$ cat config.mk
export PLATFORM = ihp-sg13g2
export DESIGN_NAME = serial_adder
export DESIGN_NICKNAME = d
export VERILOG_FILES = /design/src/rtl/serial_adder_pkg.sv /design/src/rtl/serial_adder_full_adder.sv /design/src/rtl/serial_adder.sv
export SDC_FILE = /design/constraint.sdc
export NUM_CORES = 1
export LEC_CHECK = 0
export BUFFER_PORTS_ARGS = -buffer_cell sg13g2_buf_2
export CORE_MARGIN = 18
export CORE_UTILIZATION = 40
export DETAILED_ROUTE_END_ITERATION = 12
export SYNTH_ARGS = -nofsm -noshare
export SYNTH_HDL_FRONTEND = slang
export SYNTH_SLANG_ARGS = --single-unit
$ cat constraint.sdc
create_clock -name clk -period 1.9 [get_ports clk]
set_input_delay 0.095 -clock clk [delete_from_list [all_inputs] [get_ports clk]]
set_output_delay 0.095 -clock clk [all_outputs]
set_load 0.01 [all_outputs]
$ cat src/rtl/serial_adder_pkg.sv
// Shared types and defaults for the bit-serial adder.
package serial_adder_pkg;

    localparam int DEFAULT_WIDTH = 8;

    typedef enum logic [1:0] {
        IDLE  = 2'd0,
        SHIFT = 2'd1,
        DONE  = 2'd2
    } state_t;

endpackage

$ cat src/rtl/serial_adder_full_adder.sv
// Combinational sum/carry cell: a full adder built from two half adders.
module half_adder (
    input  logic x,
    input  logic y,
    output logic s,
    output logic c
);
    assign s = x ^ y;
    assign c = x & y;
endmodule

module full_adder (
    input  logic a,
    input  logic b,
    input  logic cin,
    output logic s,
    output logic cout
);
    logic s0, c0, c1;

    half_adder u_ha0 (.x(a),  .y(b),   .s(s0), .c(c0));
    half_adder u_ha1 (.x(s0), .y(cin), .s(s),  .c(c1));

    // At most one half adder can produce a carry, so OR is enough.
    assign cout = c0 | c1;
endmodule

$ cat src/rtl/serial_adder.sv
// Bit-serial WIDTH-bit adder: LSB-first, one bit per clock through a single
// full adder with the carry held in a flip-flop between bits.
// Optional: define SERIAL_ADDER_SUB_EN to add a 'sub' port (a - b in two's
// complement; carry_out=1 means no borrow).
module serial_adder
    import serial_adder_pkg::*;
#(
    parameter int WIDTH = DEFAULT_WIDTH
) (
    input  logic             clk,
    input  logic             rst,
    input  logic             start,
    input  logic [WIDTH-1:0] a,
    input  logic [WIDTH-1:0] b,
`ifdef SERIAL_ADDER_SUB_EN
    input  logic             sub,
`endif
    output logic             ready,
    output logic             busy,
    output logic             done,
    output logic [WIDTH-1:0] sum,
    output logic             carry_out
);
    localparam int CNT_W = $clog2(WIDTH);

    state_t             state, state_nxt;
    logic [WIDTH-1:0]   a_sh, b_sh, s_sh, s_next;
    logic               carry;
    logic [CNT_W-1:0]   count;
    logic               last;
    logic               fa_s, fa_c;

    full_adder u_fa (
        .a   (a_sh[0]),
        .b   (b_sh[0]),
        .cin (carry),
        .s   (fa_s),
        .cout(fa_c)
    );

    assign s_next = {fa_s, s_sh[WIDTH-1:1]};
    assign last   = (count == CNT_W'(WIDTH - 1));

    // State register.
    always_ff @(posedge clk) begin
        if (rst) state <= IDLE;
        else     state <= state_nxt;
    end

    // Next-state and status outputs.
    always_comb begin
        state_nxt = state;
        ready     = 1'b0;
        busy      = 1'b0;
        done      = 1'b0;
        case (state)
            IDLE: begin
                ready = 1'b1;
                if (start) state_nxt = SHIFT;
            end
            SHIFT: begin
                busy = 1'b1;
                if (last) state_nxt = DONE;
            end
            DONE: begin
                done      = 1'b1;
                state_nxt = IDLE;
            end
            default: state_nxt = IDLE;
        endcase
    end

    // Operand capture, serial shifting and result latch.
    always_ff @(posedge clk) begin
        if (rst) begin
            a_sh      <= '0;
            b_sh      <= '0;
            s_sh      <= '0;
            carry     <= 1'b0;
            count     <= '0;
            sum       <= '0;
            carry_out <= 1'b0;
        end else begin
            case (state)
                IDLE: begin
                    if (start) begin
                        a_sh  <= a;
`ifdef SERIAL_ADDER_SUB_EN
                        // a - b = a + ~b + 1: invert b, seed the carry.
                        b_sh  <= sub ? ~b : b;
                        carry <= sub;
`else
                        b_sh  <= b;
                        carry <= 1'b0;
`endif
                        count <= '0;
                    end
                end
                SHIFT: begin
                    a_sh  <= a_sh >> 1;
                    b_sh  <= b_sh >> 1;
                    s_sh  <= s_next;
                    carry <= fa_c;
                    count <= count + CNT_W'(1);
                    // Result registers only move on completion.
                    if (last) begin
                        sum       <= s_next;
                        carry_out <= fa_c;
                    end
                end
                default: ;
            endcase
        end
    end

endmodule
---- Word level (Yosys, flattened, before mapping) ----
Index checks and enable logic that the tools add are counted.
word-level totals
  flip-flop bits (word level) ............. 39
  output and inout bits ................... 12
  logic and storage cells ................. 38
cells by class
  $add $sub $neg .......................... 1
  eq/ne operators ......................... 5
  multiplexer cells ....................... 14
  bitwise gates (word level) .............. 5
  reduce and logical (&&, ||, !) cells .... 5
operators by type and width
  cell                   number
  $pmux W8 S2            2
  $mux W8                2
  $pmux W3 S2            1
  $reduce_and A2 Y1      3
  $mux W1                4
  $mux W2                2
  $ne A2 B2 Y1 const B   2
  $pmux W2 S2            1
  $add A3 B1 Y3 const B  1
  $eq A3 B3 Y1 const B   1
  $mux W3                1
  $and A1 B1 Y1          2
  $eq A2 B1 Y1 const B   1
  $eq A2 B2 Y1 const B   1
  $logic_not A2 Y1       1
  $pmux W1 S2            1
  $reduce_bool A2 Y1     1
  $xor A1 B1 Y1          2
  $or A1 B1 Y1           1

---- Longest topological paths before layout ----
  word-level depth ........................ 4
  mapped depth ............................ 6
  gate-level depth less buffers ........... 4

---- Modules after synthesis ----
A second synthesis with hierarchy kept.
second synthesis, totals
  cells, all modules ...................... 217
  area total of the unflattened synthesis .. 3,703.2 um^2
by module, submodules not included
  module        instances  cells an instance  area each (um^2)  sequential area each (um^2)
  serial_adder  1          212                3,646.9           1,861.6
  half_adder    2          2                  23.6              0.0
  full_adder    1          1                  9.1               0.0

---- Worst setup path before layout ----
Ideal clock, no wire load.
  kind .................................... flip-flop to flip-flop
  start point ............................. reg state[1]
  end point ............................... reg b_sh[6]
  setup time .............................. 0.126 ns
  data arrival time ....................... 0.744 ns
  data required time ...................... 1.774 ns
  slack ................................... 1.030 ns
  cell stages (with the launch flop) ...... 7
  path buffers ............................ 2
  cells stage by stage .................... dfrbpq_1 > nand2b_1 > buf_4 > buf_8 > mux2_1 > nor2_1 > nor3_1
on the way
  longest elaborated chain between the ends .. 3
  elaborated cells between the ends (all ways) .. 6
  classes of those cells .................. eq/ne: 2; mux: 1; reduce/logical: 3
ends and longest elaborated chain
  what                                                          RTL line             text
  start: declaration                                            serial_adder.sv:26   state_t state, state_nxt;
  start signal: assignment                                      serial_adder.sv:47   else state <= state_nxt;
  $eq A2 B1 Y1 or $logic_not A2 Y1 (tied branches)              serial_adder.sv:84   case (state)
  $reduce_bool A2 Y1 (no line) or $ne A2 B2 Y1 (tied branches)  n/a
  $reduce_and A2 Y1 (no line)                                   n/a
  end signal: assignment                                        serial_adder.sv:101  b_sh <= b_sh >> 1;
  end: declaration                                              serial_adder.sv:27   logic [WIDTH-1:0] a_sh, b_sh, s_sh, s_next;
Parallel ways exist; a longest one is shown, timed or not.
A chain may end at the register's enable or synchronous reset.

---- Worst setup path after layout ----
  start point ............................. reg state[0]
  end point ............................... out busy
on the way
  longest elaborated chain between the ends .. 2
ends and longest elaborated chain
  what              RTL line            text
  $eq A2 B1 Y1      serial_adder.sv:56  case (state)
  $mux W1           serial_adder.sv:56
  end: declaration  serial_adder.sv:19  output logic busy,
No other way between the ends.

==> results.cfg <==
[sta]
setup_tns_ns = 0
timing.fmax_mhz = 750
worst_slew_pin_slew_ns = 0.335
rsz0062_at_grt = false
hold_viol = 0
drv_fanout = 0
relSlewSlack = 0.866
drv_slew = 0
fin_crit_sh = 0.702
setup_viol = 0
min_period_ns = 1.33
clock_skew_ns = 0.00419
worst_slack_ns = 0.567

[clock_tree]
clockRootBuffer = buf_4
h-tree-depth = 3
cts-resized-gates = 0
clock_sinks = 38
clk_pin_slew_ns = 0.04
postCtsSetupRepairBufs = 0
clkLatencyLatePin_ns = 0.23
cts_made_buffers = 9
cts_buffer_depth = 2
cts_hold_buf = 0
cts_tree = built

[global_route]
grt_start_max_net_pins = 9
grt_first_pass_wirelength_um = 8610
overflow = 0
grt_usage = 0.0499
grt_pass1_vias = 1467
antenna_found_initial = 0

[placed_design]
placedCellCount = 265
dpl.hpwl_um = 4010
numPortBuffers = 30
gp_congestion = 0.458
dpl_worst_slack_ns = 0.734

[synthesis]
synth_cells = 193
synth_area_per_cell_um2 = 17.4
synth.area.top_cells = dfrbpq_1, nor2_1, mux2_1
synth.largest_area_cell = dfrbpq_1
seq_area_frac_synth = 0.555
yosys_warnings = 1
synth.top_cell.area_share = 0.555
synth_area_um2 = 3350
synthFlopType = dfrbpq_1
ys_top_cells_by_count = nor2_1, dfrbpq_1, nand2_1
ys_ff_latch = 38
synth_cell_type_count = 22
yosysMostFrequentCell = nor2_1

[die]
dieArea_um2 = 16300
n_tap_cell = 0
die_y_um = 128
die_w_um = 128
coreArea_um2 = 7930
io_pins = 31
row_count = 23
start_util = 0.423

[setup_path]
cp_max_fo = 8
cp-end-kind = primary output
cp_data_arrival_time_ns = 1.24
required_ns = 1.80
slowest_stage = dfrbpq_1
crit_path_cell_trace = nand2b_1 > buf_1 > inv_2 > buf_1 > buf_2
critPathMaxStageDelay_ns = 0.26
critical_path_class = reg2out
startpoint_type = flop
critPathMostFrequentCell = buf_1

[power]
leakagePower_nw = 253
power_density_nw_per_um2 = 398
total_power_mw = 1.60
peakVddDrop_uv = 2350

[finish]
diodes = 0
fin_cells = 276
finalNetCount = 295
area_growth_pct = 19.9
final_core_util = 0.507
layout-drive-gt1-share = 0.178

[run]
max-cap-violations = 0

[drt]
routed-via-count = 1362
firstDrtPassIters = 4
routed_wl_um = 5210
drc = 0
detail-route-antenna-nets = 0
vias_per_cell = 4.93
wl_per_cell_um = 18.9
drt-initial-drc-count = 24

[worst_hold_path]
hold_path_class = in2reg

[run_status]
status = completed
-- worst paths after layout --
path                                from      end  slack, ns  cells after the start
worst min register to register    sum[7]   sum[7]       0.30                      2
worst min-delay path                 rst  a_sh[6]       0.05                      2
worst max-delay path            state[0]     busy       0.57                      5
worst max register to register  state[0]  s_sh[4]       0.72                      6
-- registers in the layout (all words and copies together), names as in the netlist --
| register | count |
|---|---|
| state | 2 |
| sum | 8 |
| b_sh | 8 |
| s_sh | 7 |
| count | 3 |
| a_sh | 8 |
| carry_out | 1 |
| carry | 1 |
-- final cells by class --
cell class | instances | area [um2]
repair buffers | 46 | 388
fillers | 491 | 3910
inverters | 3 | 18.1
flip-flops and latches | 38 | 1860
clock buffers | 9 | 131
tie cells | 38 | 276
clock inverters | 2 | 10.9
multi-input cells | 140 | 1340
-- power by group --
part	internal [mW]	switching (mW)	total (mW)
registers	1.12	0.0134	1.13
clock network	0.176	0.180	0.356
logic	0.0524	0.0614	0.114
total	1.35	0.254	1.60
-- through the flow --
stage	hold slack, ns	instance area (um2)
3_5_place_dp	0.279	3880
2_1_floorplan	0.209	3620
6_report	0.0459	4020
3_3_place_gp	0.281	3880
5_1_grt	0.0449	4020
4_1_cts	0.0396	4020
-- critical path: cells and delay by family (launching register included) --
kind | cells | cell delay [ns]
buffers and inverters | 4 | 0.54
and+or+nand+nor | 1 | 0.21
DFF | 1 | 0.26
-- cells in the final DEF (no fill, tap or decap), drive strengths merged --
cell type,n
buf,55
nor2,44
dfrbpq,38
tiehi,38
nand2,33
nor3,16
a21oi,16
mux2,15
a22oi,5
inv,5
nand2b,4
o21ai,3
xnor2,2
nand4,1
and2,1
-- routing by layer --
| layer | wire (um) | up-vias | track usage |
|---|---|---|---|
| Metal1 | - | 798 | - |
| Metal2 | 2870 | 561 | 0.126 |
| Metal3 | 2330 | 3 | 0.0793 |
| Metal4 | 13 | 0 | 0 |
| Metal5 | 0 | - | 0 |
-- logic make-up after synthesis --
kind of cell,synth area share
other,0.00216
buffers and inverters,0.0444
AND/OR/NAND/NOR,0.230
XOR/XNOR,0.00865
AO/OA/AOI/OAI,0.0789
multiplexers,0.0811
flip-flops,0.555
Power figures use the tool's default switching activity.
